===== src/rtl/simon_round_ctrl.sv =====
// Round sequencer for the Simon Says game: two timed pattern entries, a compare step,
// and a held win/lose verdict driving the turn, status, countdown and LED outputs.
module simon_round_ctrl #(
  parameter int unsigned TICKS_PER_SEC = 50000000,
  parameter int unsigned ROUND_SECS    = 9,
  parameter int unsigned PAT_W         = 8
) (
  input  logic             cin,
  input  logic             reset,
  input  logic             start,
  input  logic             commit,
  input  logic [PAT_W-1:0] sw,
  output logic             turn,
  output logic [1:0]       status,
  output logic [3:0]       seconds,
  output logic [PAT_W-1:0] sw_leds,
  output logic             busy
);

  localparam int unsigned    TickW      = (TICKS_PER_SEC > 1) ? $clog2(TICKS_PER_SEC) : 1;
  localparam logic [TickW-1:0] TickLast = TickW'(TICKS_PER_SEC - 1);
  localparam logic [3:0]     SecsInit   = 4'(ROUND_SECS);

  localparam logic [1:0] StatusNeutral = 2'b00;
  localparam logic [1:0] StatusLose    = 2'b01;
  localparam logic [1:0] StatusWin     = 2'b11;

  typedef enum logic [2:0] {
    StIdle,
    StP1,
    StGap,
    StP2,
    StCmp,
    StResult
  } state_e;

  state_e           state_q;
  logic [PAT_W-1:0] pat1_q;
  logic [PAT_W-1:0] pat2_q;
  logic [TickW-1:0] tick_q;
  logic             start_q;
  logic             commit_q;

  logic             start_rise;
  logic             commit_rise;
  logic             wrap;
  logic             entry_done;
  logic [TickW-1:0] tick_next;
  logic [3:0]       secs_next;

  assign start_rise  = start & ~start_q;
  assign commit_rise = commit & ~commit_q;
  assign wrap        = (tick_q == TickLast);
  // Time runs out on the wrap that takes the digit from 1 to 0.
  assign entry_done  = commit_rise | (wrap & (seconds == 4'd1));
  assign tick_next   = wrap ? '0 : tick_q + TickW'(1);

  always_comb begin
    secs_next = seconds;
    if (wrap && (seconds != 4'd0)) begin
      secs_next = seconds - 4'd1;
    end
  end

  always_ff @(posedge cin or posedge reset) begin
    if (reset) begin
      state_q  <= StIdle;
      pat1_q   <= '0;
      pat2_q   <= '0;
      tick_q   <= '0;
      start_q  <= 1'b0;
      commit_q <= 1'b0;
      turn     <= 1'b0;
      status   <= StatusNeutral;
      seconds  <= SecsInit;
      sw_leds  <= '0;
      busy     <= 1'b0;
    end else begin
      start_q  <= start;
      commit_q <= commit;

      unique case (state_q)
        StIdle, StResult: begin
          sw_leds <= '0;
          if (start_rise) begin
            state_q <= StP1;
            pat1_q  <= '0;
            pat2_q  <= '0;
            tick_q  <= '0;
            seconds <= SecsInit;
            status  <= StatusNeutral;
            turn    <= 1'b0;
            busy    <= 1'b1;
          end
        end

        StP1: begin
          pat1_q  <= pat1_q | sw;
          tick_q  <= tick_next;
          seconds <= secs_next;
          if (entry_done) begin
            state_q <= StGap;
            turn    <= 1'b1;
            sw_leds <= '0;
          end else begin
            sw_leds <= sw;
          end
        end

        // Hold here until every switch is down so player 1's entry cannot leak into pat2.
        StGap: begin
          sw_leds <= '0;
          seconds <= SecsInit;
          tick_q  <= '0;
          if (sw == '0) begin
            state_q <= StP2;
          end
        end

        StP2: begin
          pat2_q  <= pat2_q | sw;
          tick_q  <= tick_next;
          seconds <= secs_next;
          if (entry_done) begin
            state_q <= StCmp;
            sw_leds <= '0;
          end else begin
            sw_leds <= sw;
          end
        end

        StCmp: begin
          status  <= (pat1_q == pat2_q) ? StatusWin : StatusLose;
          busy    <= 1'b0;
          sw_leds <= '0;
          state_q <= StResult;
        end

        default: begin
          state_q <= StIdle;
          turn    <= 1'b0;
          busy    <= 1'b0;
          sw_leds <= '0;
        end
      endcase
    end
  end

endmodule


===== config.mk =====
export PLATFORM = asap7
export DESIGN_NAME = simon_round_ctrl
export DESIGN_NICKNAME = d
export VERILOG_FILES = /design/src/rtl/simon_round_ctrl.sv
export SDC_FILE = /design/constraint.sdc
export NUM_CORES = 1
export LEC_CHECK = 0
export BUFFER_PORTS_ARGS = -buffer_cell BUFx2_ASAP7_75t_R
export CAP_MARGIN = 15
export CORE_MARGIN = 2
export CORE_UTILIZATION = 45
export CORNER = WC
export CTS_CLUSTER_DIAMETER = 20
export DETAILED_ROUTE_END_ITERATION = 8
export PLACE_DENSITY = 0.73
export SLEW_MARGIN = 10
export SYNTH_ARGS = -nofsm -noshare
export SYNTH_HDL_FRONTEND = slang
export SYNTH_SLANG_ARGS = --single-unit

===== constraint.sdc =====
# times in ps, capacitances in fF
create_clock -name cin -period 520 [get_ports cin]
set_clock_uncertainty 15 [all_clocks]
set_input_delay 26 -clock cin [delete_from_list [all_inputs] [get_ports cin]]
set_output_delay 26 -clock cin [all_outputs]
set_load 2 [all_outputs]

==> results.md, run 1 <==
| Stage | Parameter | This run |
|---|---|---|
| route | Routed length on M3 | 440 um |
| cts | Clock transition at the registers of the reported paths | 46 ps |
| global routing | Largest net degree at the start of global routing | 39 |
| worst setup path | Data required, critical path | 571 ps |
| layout | Commonest cells after routing, fill and taps aside | BUFx2_ASAP7_75t_R (98), DFFASRHQNx1_ASAP7_75t_R (63), TIEHIx1_ASAP7_75t_R (63) |
| worst setup path | Worst Setup Start Kind | flip-flop |
| layout | Number of nets in the layout | 456 |
| worst setup path | Worst Path Class, Setup | flip-flop to flip-flop |
| synth | Syn_area_per_cell | 0.148 um^2 |
| sta | Setup repair after global routing missed its margin | false |
| worst hold path | Worst hold path type | input pin to asynchronous set/reset pin |
| floorplan | Initial core utilization | 0.468 |
| worst setup path | Arrival time reported for the critical path endpoint | 558 ps |
| sta | Share of the clock period used by the worst path after layout | 0.973 |
| floorplan | Row Count | 37 |
| synth | Share of the synthesized area in the top cell type | 0.500 |
| cts | Buffer levels on the longest clock path | 2 |
| sta | Number of hold violations in the final report | 0 |
| sta | Max-slew headroom at the worst pin | 0.456 |
| synth | Xor/xnor share of the synthesized area | 0.0470 |
| route | Total iterations of the first detailed-routing run | 4 |
| placed design | Total cell area at the placement stage | 53.5 um^2 |
| route | M2 routed wirelength after detailed routing | 343 um |
| synth | Simple-gate share of the synthesized area | 0.176 |
| power | Power per cell area | 6780 nW/um^2 |
| power | Clock network fraction of design power | 0.172 |
| synth | Portion of the post-synthesis area used by sequential elements | 0.500 |
| power | Pint | 0.239 mW |
| synth | Post-synthesis cell count | 322 |
| synth | Compound-Gate Fraction of Synth Area | 0.174 |
| layout | Ant. Diodes | 0 |
| layout | Finished Cell Area | 57.4 um^2 |
| worst setup path | Critical Path End Type | flip-flop |
| global routing | Global-route wire length before repair | 1.49 mm |
| global routing | Overall fraction of global-route tracks in use | 0.0549 |
| sta | Transition time at the pin with the least slew margin | 174 ps |
| power | Switching fraction of total power | 0.384 |
| placed design | GPL Wtd Cong | 0.551 |
| cts | Clock Sink Count | 63 |
| route | Wire length on M4 | 88 um |
| route | Detail-routed net length per standard cell | 1.73 um |
| floorplan | Core region area | 102 um^2 |
| cts | TritonCTS clock tree | done |
| route | Wirelength, routed | 901 um |
| sta | Number of max-slew violations in the final report | 0 |
| floorplan | Die Span Y | 14.3 um |
| flow run | Number of maximum-capacitance violations | 0 |
| sta | Total of endpoints with negative setup slack in the final report | 0 |
| layout | Proportion of layout cells with a drive suffix above 1 | 0.350 |
| floorplan | Die area | 204 um^2 |
| run status | Run status | completed |
| synth | Biggest area consumer among synthesized cells | DFFASRHQNx1_ASAP7_75t_R |
| layout | Post-synthesis to final-layout area growth | 20.3% |
| cts | # Post-CTS Setup Buffers | 0 |
| cts | Clock root cell | BUFx2_ASAP7_75t_R |
| power | Worst supply voltage drop on vdd | 2.41 mV |
| placed design | Count of input and output buffers | 27 |
| power | Combinational Power Share | 0.459 |
| global routing | Via count of the first global-routing pass | 3,110 |
| layout | Finished Core Util | 0.563 |
| synth | Count of warnings emitted by yosys | 1 |
| floorplan | # IOs | 28 |
| synth | Main combinational cell family by area after synthesis | simple AND/OR/NAND/NOR gates |
| route | Residual DRC count | 0 |
| power | Total Power | 0.389 mW |
| synth | Ranking of synthesized cells by area | DFFASRHQNx1_ASAP7_75t_R (50%), BUFx2_ASAP7_75t_R (4.9%), AO32x1_ASAP7_75t_R (4.9%) |
| cts | Source-to-sink clock delay at the later pin of the worst-skew pair | 94 ps |
| synth | Synth cell types | 31 |
| sta | Top achievable clock speed | 1980 MHz |
| power | Sw Pwr | 0.149 mW |
| power | Sequential share of power | 0.370 |
| cts | Number of levels in the clock H-tree | 3 |
| synth | Post-synthesis sequential element count | 63 |
| synth | Cell area after synthesis | 47.7 um^2 |
| sta | Final critical delay including setup and external delays | 506 ps |
| route | Vias per inst | 6.52 |
| route | Starting DRC count in detailed routing | 135 |
| cts | Number of buffers created by CTS | 9 |
| route | Antenna viol nets, final | 0 |
| route | Total number of vias | 3,403 |
| floorplan | Die extent in x | 14.3 um |
| worst setup path | Critical Path Fanout Max | 9 |
| global routing | Global-route congestion overflow total | 0 |
| layout | Most frequent standard cell in the layout excluding fill and tap cells | BUFx2_ASAP7_75t_R |
| power | Static leakage | 542 nW |
| synth | Post-synthesis share of cell area spent on full adders, half adders and majority gates | 0 |
| placed design | Detailed Place HPWL | 638 um |
| route | Uppermost layer routed | M5 |
-- timing repair --
item / in CTS / in global routing
resized for setup: 0 / 1
setup endpoints to repair: 0 / 6
hold buffers: 34 / 1
endpoints found under the hold margin: 65 / 1
-- worst paths after layout --
check,startpoint,to,slack (ps),cells past startpoint
worst max register to register,tick_q[5],tick_q[20],14,6
worst max-delay path,tick_q[5],tick_q[20],14,6
worst min-delay path,reset,tick_q[25],3,4
min in group cin,sw[4],pat1_q[4],8,4
max in group asynchronous,reset,pat1_q[5],332,5
worst min register to register,tick_q[15],tick_q[15],66,1
-- stage by stage --
| stage | setup slack [ps] | hold WS (ps) | instances | TNS (ps) |
|---|---|---|---|---|
| after floorplan | -16.0 | -7.86 | 384 | -48.1 |
| after global placement | 24.2 | 20.9 | 472 | 0 |
| after detailed placement | 17.0 | 21.2 | 472 | 0 |
| after CTS | 10.5 | 1.63 | 521 | 0 |
| after global routing | 3.82 | 1.12 | 522 | 0 |
| final | 13.9 | 3.32 | 522 | 0 |
-- power by group through the flow --
stage	logic [mW]	registers (mW)	clock network, mW
finish	0.178	0.144	0.0669
detailed placement	0.170	0.146	0
global placement	0.168	0.146	0
global route	0.188	0.146	0.0723
CTS	0.177	0.143	0.0680
floorplan	0.162	0.145	0
-- kinds of logic (layout without fill, tap and decap cells) --
group / Yosys count / after routing
AND/OR/NAND/NOR: 90 / 90
buffers and inverters: 82 / 146
AO/OA/AOI/OAI: 72 / 72
flip-flops: 63 / 63
XOR/XNOR: 14 / 14
other: 1 / 63
-- metal layers --
layer	GRT usage	vias up
M1	-	1277
M2	0.129	1872
M3	0.104	225
M4	0.0136	29
M5	0.0223	0
M6	0	0
M7	0	-
-- cell usage after synthesis --
cell / instances
AND2x2_ASAP7_75t_R: 14
AND3x1_ASAP7_75t_R: 19
AND3x2_ASAP7_75t_R: 1
AND4x1_ASAP7_75t_R: 2
AO21x1_ASAP7_75t_R: 13
AO221x1_ASAP7_75t_R: 2
AO22x1_ASAP7_75t_R: 3
AO31x2_ASAP7_75t_R: 2
AO32x1_ASAP7_75t_R: 20
AOI21x1_ASAP7_75t_R: 2
BUFx2_ASAP7_75t_R: 32
BUFx3_ASAP7_75t_R: 3
BUFx6f_ASAP7_75t_R: 2
DFFASRHQNx1_ASAP7_75t_R: 63
INVx1_ASAP7_75t_R: 45
NAND2x1_ASAP7_75t_R: 12
NAND3x1_ASAP7_75t_R: 1
NOR2x1_ASAP7_75t_R: 5
OA211x2_ASAP7_75t_R: 8
OA21x2_ASAP7_75t_R: 6
OAI21x1_ASAP7_75t_R: 15
OAI22x1_ASAP7_75t_R: 1
OR2x2_ASAP7_75t_R: 6
OR3x1_ASAP7_75t_R: 8
OR3x2_ASAP7_75t_R: 1
OR4x1_ASAP7_75t_R: 14
OR4x2_ASAP7_75t_R: 2
OR5x1_ASAP7_75t_R: 5
TIEHIx1_ASAP7_75t_R: 1
XNOR2x2_ASAP7_75t_R: 4
XOR2x2_ASAP7_75t_R: 10
-- state kept, by name, summed over array words and instances (netlist names) --
register / flops
start_q: 1
tick_q: 26
commit_q: 1
pat2_q: 8
turn: 1
busy: 1
seconds: 4
status: 2
pat1_q: 8
sw_leds: 8
state_q: 3
-- layout make-up --
type                            instances  area (um^2)
Timing Repair Buffer                   86         6.31
Multi-Input combinational cell        176         19.0
Fill cell                             552         44.6
Inverter                               45         2.00
Clock buffer                           15         1.33
Sequential cell                        63         23.9
Tie cell                               63         2.76
Tap cell                               74         2.16
-- worst max-delay path, cell delays in order (launching register included) --
cell and delay [ps]:
DFFASRHQNx1_ASAP7_75t_R 102, OR4x1_ASAP7_75t_R 77, OR4x1_ASAP7_75t_R 65, AO31x2_ASAP7_75t_R 49, OR4x2_ASAP7_75t_R 86, XOR2x2_ASAP7_75t_R 54
AND2x2_ASAP7_75t_R 28
Note: power is estimated with default switching activity, not from simulation.
==> run 2, diff against run 1 <==
Settings changed: CELL_PAD_IN_SITES_DETAIL_PLACEMENT from default to 0, CELL_PAD_IN_SITES_GLOBAL_PLACEMENT from default to 2, CORE_UTILIZATION 45 to 38, PLACE_DENSITY 0.73 to 0.84.
==> run 2 against run 1 <==
Compared with the run above: flip-flop and latch count unchanged; non-clock buffer count increased by 5; final cell count is 2.3% higher; clock power rose by 19%; largest cell class unchanged; highest routed layer unchanged.
==> results.md, run 2 (synthesis results as in run 1) <==
| Stage | Parameter | This run |
|---|---|---|
| cts | Clock transition at the registers of the reported paths | 38 ps |
| power | Power per cell area | 6930 nW/um^2 |
| worst setup path | Critical Path Fanout Max | 10 |
| sta | Setup WS post-layout | 12.4 ps |
| power | Total Power | 0.405 mW |
| cts | Source-to-sink clock delay at the later pin of the worst-skew pair | 93 ps |
| floorplan | Die Span Y | 15.2 um |
| layout | Number of standard cells in the layout, taps in and fillers out | 534 |
| global routing | Via count of the first global-routing pass | 3,164 |
| route | Starting DRC count in detailed routing | 59 |
| sta | Final critical delay including setup and external delays | 508 ps |
| layout | Post-synthesis to final-layout area growth | 22.3% |
| cts | Number of levels in the clock H-tree | 3 |
| placed design | Count of input and output buffers | 27 |
| sta | Total of endpoints with negative setup slack in the final report | 0 |
| route | Detail-routed net length per standard cell | 1.76 um |
| power | Static leakage | 555 nW |
| sta | Setup repair after global routing missed its margin | true |
| layout | Flip-flop count of the largest register after layout | 26 |
| global routing | Global-route congestion overflow total | 0 |
| route | Wirelength, routed | 942 um |
| placed design | Detailed Place HPWL | 654 um |
| global routing | Largest net degree at the start of global routing | 52 |
| cts | Clock Sink Count | 63 |
| route | Total number of vias | 3,345 |
| route | Antenna viol nets, final | 0 |
| layout | Most frequent standard cell in the layout excluding fill and tap cells | BUFx2_ASAP7_75t_R |
| power | Worst supply voltage drop on vdd | 3.64 mV |
| sta | Share of the clock period used by the worst path after layout | 0.976 |
| worst setup path | Data required, critical path | 567 ps |
| route | Vias per inst | 6.26 |
| sta | Setup TNS | 0 ps |
| worst setup path | Critical Path End Type | flip-flop |
| cts | Buffer levels on the longest clock path | 2 |
| sta | Number of hold violations in the final report | 0 |
| sta | Top achievable clock speed | 1970 MHz |
| layout | Number of nets in the layout | 461 |
| placed design | Inst Count DP | 482 |
| global routing | Global-route wire length before repair | 1.54 mm |
| sta | Max-slew headroom at the worst pin | 0.261 |
| sta | Number of max-slew violations in the final report | 0 |
| route | Wire length on M4 | 77 um |
| route | Total iterations of the first detailed-routing run | 4 |
| worst hold path | Worst hold path type | input pin to flip-flop |
| worst setup path | Worst Setup Start Kind | flip-flop |
| run status | Run status | completed |
| layout | Ant. Diodes | 0 |
| floorplan | Die extent in x | 15.2 um |
| floorplan | Row Count | 40 |
| cts | Number of buffers created by CTS | 9 |
| placed design | GPL Wtd Cong | 0.526 |
| worst setup path | Arrival time reported for the critical path endpoint | 555 ps |
| floorplan | Die area | 231 um^2 |
| route | Routed length on M3 | 451 um |
| route | Residual DRC count | 0 |
| sta | Transition time at the pin with the least slew margin | 236 ps |
| worst setup path | Worst Path Class, Setup | flip-flop to flip-flop |
| flow run | Number of maximum-capacitance violations | 0 |
| route | M2 routed wirelength after detailed routing | 391 um |
| floorplan | Initial core utilization | 0.397 |
| floorplan | Core region area | 120 um^2 |
| layout | Register with the most flip-flops | tick_q |
| cts | TritonCTS clock tree | done |
| layout | Proportion of layout cells with a drive suffix above 1 | 0.359 |
| placed design | Post-placement setup slack | 13.3 ps |
| cts | Clock root cell | BUFx4_ASAP7_75t_R |
| global routing | Overall fraction of global-route tracks in use | 0.0510 |
| floorplan | # IOs | 28 |
| layout | Commonest cells after routing, fill and taps aside | BUFx2_ASAP7_75t_R (91), DFFASRHQNx1_ASAP7_75t_R (63), TIEHIx1_ASAP7_75t_R (63) |
==> run 2: stage by stage <==
step	cell area (um^2)	hold slack, ps	utilization
finish	58.4	9.73	0.486
floorplan	50.5	-7.86	-
detailed placement	53.9	21.3	0.449
CTS	58.2	7.41	0.485
global route	58.4	4.63	0.486
global placement	53.9	21.1	0.449
==> run 2: cell type report <==
cell class	instances	area (um^2)
clock inverters	7	0.904
repair buffers	91	6.63
multi-input cells	176	19.0
well taps	80	2.33
tie cells	63	2.76
clock buffers	9	0.919
fillers	636	61.7
flip-flops and latches	63	23.9
inverters	45	2.00
==> run 2: power breakdown <==
group | switching, mW | leakage (nW) | internal, mW
Sequential | 0.0170 | 133 | 0.127
Clock | 0.0487 | 26.4 | 0.0311
Combinational | 0.0957 | 396 | 0.0851
Total | 0.161 | 555 | 0.243
==> run 2: final timing paths <==
check / startpoint / to / slack [ps] / cells past startpoint
max: tick_q[5] / tick_q[20] / 12 / 6
min: sw[1] / pat1_q[1] / 10 / 4
max reg2reg: tick_q[5] / tick_q[20] / 12 / 6
min reg2reg: tick_q[15] / tick_q[15] / 67 / 1
max in group asynchronous: reset / pat1_q[1] / 306 / 5
min in group asynchronous: reset / state_q[1] / 22 / 4
==> run 2: what timing repair did <==
action	4_1_cts	5_1_grt
hold endpoints to repair	76	0
setup endpoints to repair	0	6
hold buffers	34	0
resized for setup	0	1
setup buffers	0	2
==> run 2: metal layers <==
metal | GRT usage | up-vias | share of wire
M7 | 0 | - | 0
M6 | 0 | 0 | 0
M5 | 0.0169 | 0 | 0.021
M4 | 0.0157 | 24 | 0.082
M3 | 0.0969 | 156 | 0.48
M2 | 0.121 | 1877 | 0.42
M1 | - | 1288 | -
==> run 2: worst max-delay path: stages, from the launching register on <==
cell	delay, ps
DFFASRHQNx1_ASAP7_75t_R	98
OR4x1_ASAP7_75t_R	77
OR4x1_ASAP7_75t_R	65
AO31x2_ASAP7_75t_R	52
OR4x2_ASAP7_75t_R	86
XOR2x2_ASAP7_75t_R	55
AND2x2_ASAP7_75t_R	27
==> run 3, diff against run 2 <==
Settings changed: MAX_ROUTING_LAYER from default to M5.
==> run 3 against run 2 <==
Compared with the run above: critical path depth unchanged; clock-buffer cell count increased by 2; wire length decreased by 1.9%; worst setup slack got worse by 0.28 ps; critical path type unchanged; largest cell class unchanged.
==> results.md, run 3 (synthesis results as in run 1) <==
| Stage | Parameter | This run |
|---|---|---|
| sta | Share of the clock period used by the worst path after layout | 0.977 |
| worst setup path | Endpoint of the worst setup timing path | tick_q[20] |
| placed design | Post-placement setup slack | 10.0 ps |
| floorplan | # IOs | 28 |
| floorplan | Row Count | 40 |
| worst setup path | Arrival time reported for the critical path endpoint | 553 ps |
| global routing | Largest net degree at the start of global routing | 52 |
| sta | Transition time at the pin with the least slew margin | 246 ps |
| worst setup path | Setup slack of the worst register-to-register path | 12 ps |
| cts | Clock root cell | BUFx4_ASAP7_75t_R |
| floorplan | Die extent in x | 15.2 um |
| worst setup path | Worst flop-to-flop path endpoint | tick_q[20] |
| cts | Source-to-sink clock delay at the later pin of the worst-skew pair | 91 ps |
| power | Power per cell area | 6990 nW/um^2 |
| placed design | Inst Count DP | 482 |
| sta | Number of hold violations in the final report | 0 |
| global routing | Global-route congestion overflow total | 0 |
| layout | Commonest cells after routing, fill and taps aside | BUFx2_ASAP7_75t_R (92), DFFASRHQNx1_ASAP7_75t_R (63), TIEHIx1_ASAP7_75t_R (63) |
| power | Clock network fraction of design power | 0.209 |
| worst setup path | Critical Path End Type | flip-flop |
| placed design | Total cell area at the placement stage | 53.9 um^2 |
| route | Residual DRC count | 0 |
| sta | Max-slew headroom at the worst pin | 0.231 |
| power | Total Power | 0.410 mW |
| power | Sequential share of power | 0.352 |
| worst setup path | Critical Path Fanout Max | 10 |
| power | Combinational Power Share | 0.440 |
| sta | Total of endpoints with negative setup slack in the final report | 0 |
| worst setup path | Worst Path Class, Setup | flip-flop to flip-flop |
| worst setup path | Critical path launch point | tick_q[8] |
| route | Vias per inst | 6.18 |
| global routing | Via count of the first global-routing pass | 3,092 |
| route | Wirelength, routed | 924 um |
| layout | Register with the most flip-flops | tick_q |
| worst setup path | R2r startpoint | tick_q[8] |
| flow run | Number of maximum-capacitance violations | 0 |
| cts | Number of buffers created by CTS | 9 |
| worst setup path | Length in cells of the worst reg-to-reg path | 6 |
| global routing | Global-route wire length before repair | 1.53 mm |
| route | Total iterations of the first detailed-routing run | 4 |
| floorplan | Core region area | 120 um^2 |
| layout | Most frequent standard cell in the layout excluding fill and tap cells | BUFx2_ASAP7_75t_R |
| cts | Clock transition at the registers of the reported paths | 35 ps |
| layout | Finished Cell Area | 58.6 um^2 |
| route | Total number of vias | 3,306 |
| layout | Proportion of layout cells with a drive suffix above 1 | 0.360 |
| layout | Ant. Diodes | 0 |
| placed design | GPL Wtd Cong | 0.565 |
| worst setup path | Data required, critical path | 565 ps |
| sta | Top achievable clock speed | 1970 MHz |
| layout | Post-synthesis to final-layout area growth | 22.8% |
| placed design | Detailed Place HPWL | 650 um |
| layout | Flip-flop count of the largest register after layout | 26 |
| cts | Number of levels in the clock H-tree | 3 |
| placed design | Count of input and output buffers | 27 |
| worst hold path | Worst hold path type | input pin to flip-flop |
| cts | TritonCTS clock tree | done |
| floorplan | Die area | 231 um^2 |
| power | Switching fraction of total power | 0.382 |
| floorplan | Die Span Y | 15.2 um |
| sta | Setup WS post-layout | 12.1 ps |
| power | Sw Pwr | 0.157 mW |
| sta | Final critical delay including setup and external delays | 508 ps |
| worst setup path | Worst Setup Start Kind | flip-flop |
| sta | Setup TNS | 0 ps |
| floorplan | Initial core utilization | 0.397 |
| layout | Number of nets in the layout | 462 |
| cts | Clock Sink Count | 63 |
| sta | Final hold slack | 12.5 ps |
| route | Antenna viol nets, final | 0 |
| power | Static leakage | 559 nW |
| global routing | Overall fraction of global-route tracks in use | 0.0659 |
| route | Starting DRC count in detailed routing | 93 |
| layout | Finished Core Util | 0.488 |
| power | Worst supply voltage drop on vdd | 3.77 mV |
| cts | Buffer levels on the longest clock path | 2 |
| layout | Number of standard cells in the layout, taps in and fillers out | 535 |
| route | Detail-routed net length per standard cell | 1.73 um |
| sta | Number of max-slew violations in the final report | 0 |
| power | Pint | 0.253 mW |
| run status | Run status | completed |
==> run 3: cell count changes in the layout (fill, tap and decap cells not counted) <==
cell,before,now
CKINVDCx5p33_ASAP7_75t_R,0,1
BUFx2_ASAP7_75t_R,91,92
CKINVDCx6p67_ASAP7_75t_R,1,0
BUFx10_ASAP7_75t_R,0,2
INVx5_ASAP7_75t_R,2,0
INVx6_ASAP7_75t_R,1,0
INVx3_ASAP7_75t_R,3,2
INVx4_ASAP7_75t_R,1,3
==> run 3: worst min path at each step <==
stage,start,endpoint,slack [ps],cells after the start
finish,sw[1],pat1_q[1],13,4
detailed placement,commit,commit_q,21,1
global placement,start,start_q,21,1
global route,sw[1],pat1_q[1],6,4
CTS,sw[2],sw_leds[2],2,4
floorplan,commit,commit_q,-8,0
==> run 3: timing repair <==
action / CTS / global route
hold buffers: 32 / 2
setup buffers: 0 / 3
setup endpoints to repair: 0 / 8
resized for setup: 0 / 1
hold endpoints to repair: 76 / 2
==> run 3: metal layers <==
metal  wire length (um)  track usage  vias to the layer above
M6                    0            -                        0
M1                    -            -                     1290
M2                  387        0.120                     1856
M7                    0            -                        -
M4                   80       0.0190                       22
M3                  433       0.0931                      138
M5                   22       0.0157                        0
==> run 3: critical path, cell delays in order (launching register included) <==
cell and delay [ps]:
DFFASRHQNx1_ASAP7_75t_R 104, OR4x1_ASAP7_75t_R 75, OR4x1_ASAP7_75t_R 62, AO31x2_ASAP7_75t_R 52, OR4x2_ASAP7_75t_R 87, XOR2x2_ASAP7_75t_R 54
AND2x2_ASAP7_75t_R 27
==> run 3: cell type report <==
cell class                      instances  area (um^2)
Fill cell                             639         61.5
Tap cell                               80         2.33
Multi-Input combinational cell        176         19.0
Clock buffer                           11         1.33
Inverter                               45         2.00
Timing Repair Buffer                   92         6.71
Sequential cell                        63         23.9
Clock inverter                          5        0.656
Tie cell                               63         2.76
==> run 3: power by group through the flow <==
stage               logic (mW)  registers (mW)  clock network (mW)
detailed placement       0.175           0.147                   0
global placement         0.174           0.146                   0
global route             0.191           0.146              0.0906
floorplan                0.162           0.145                   0
finish                   0.180           0.144              0.0855
CTS                      0.181           0.144              0.0867
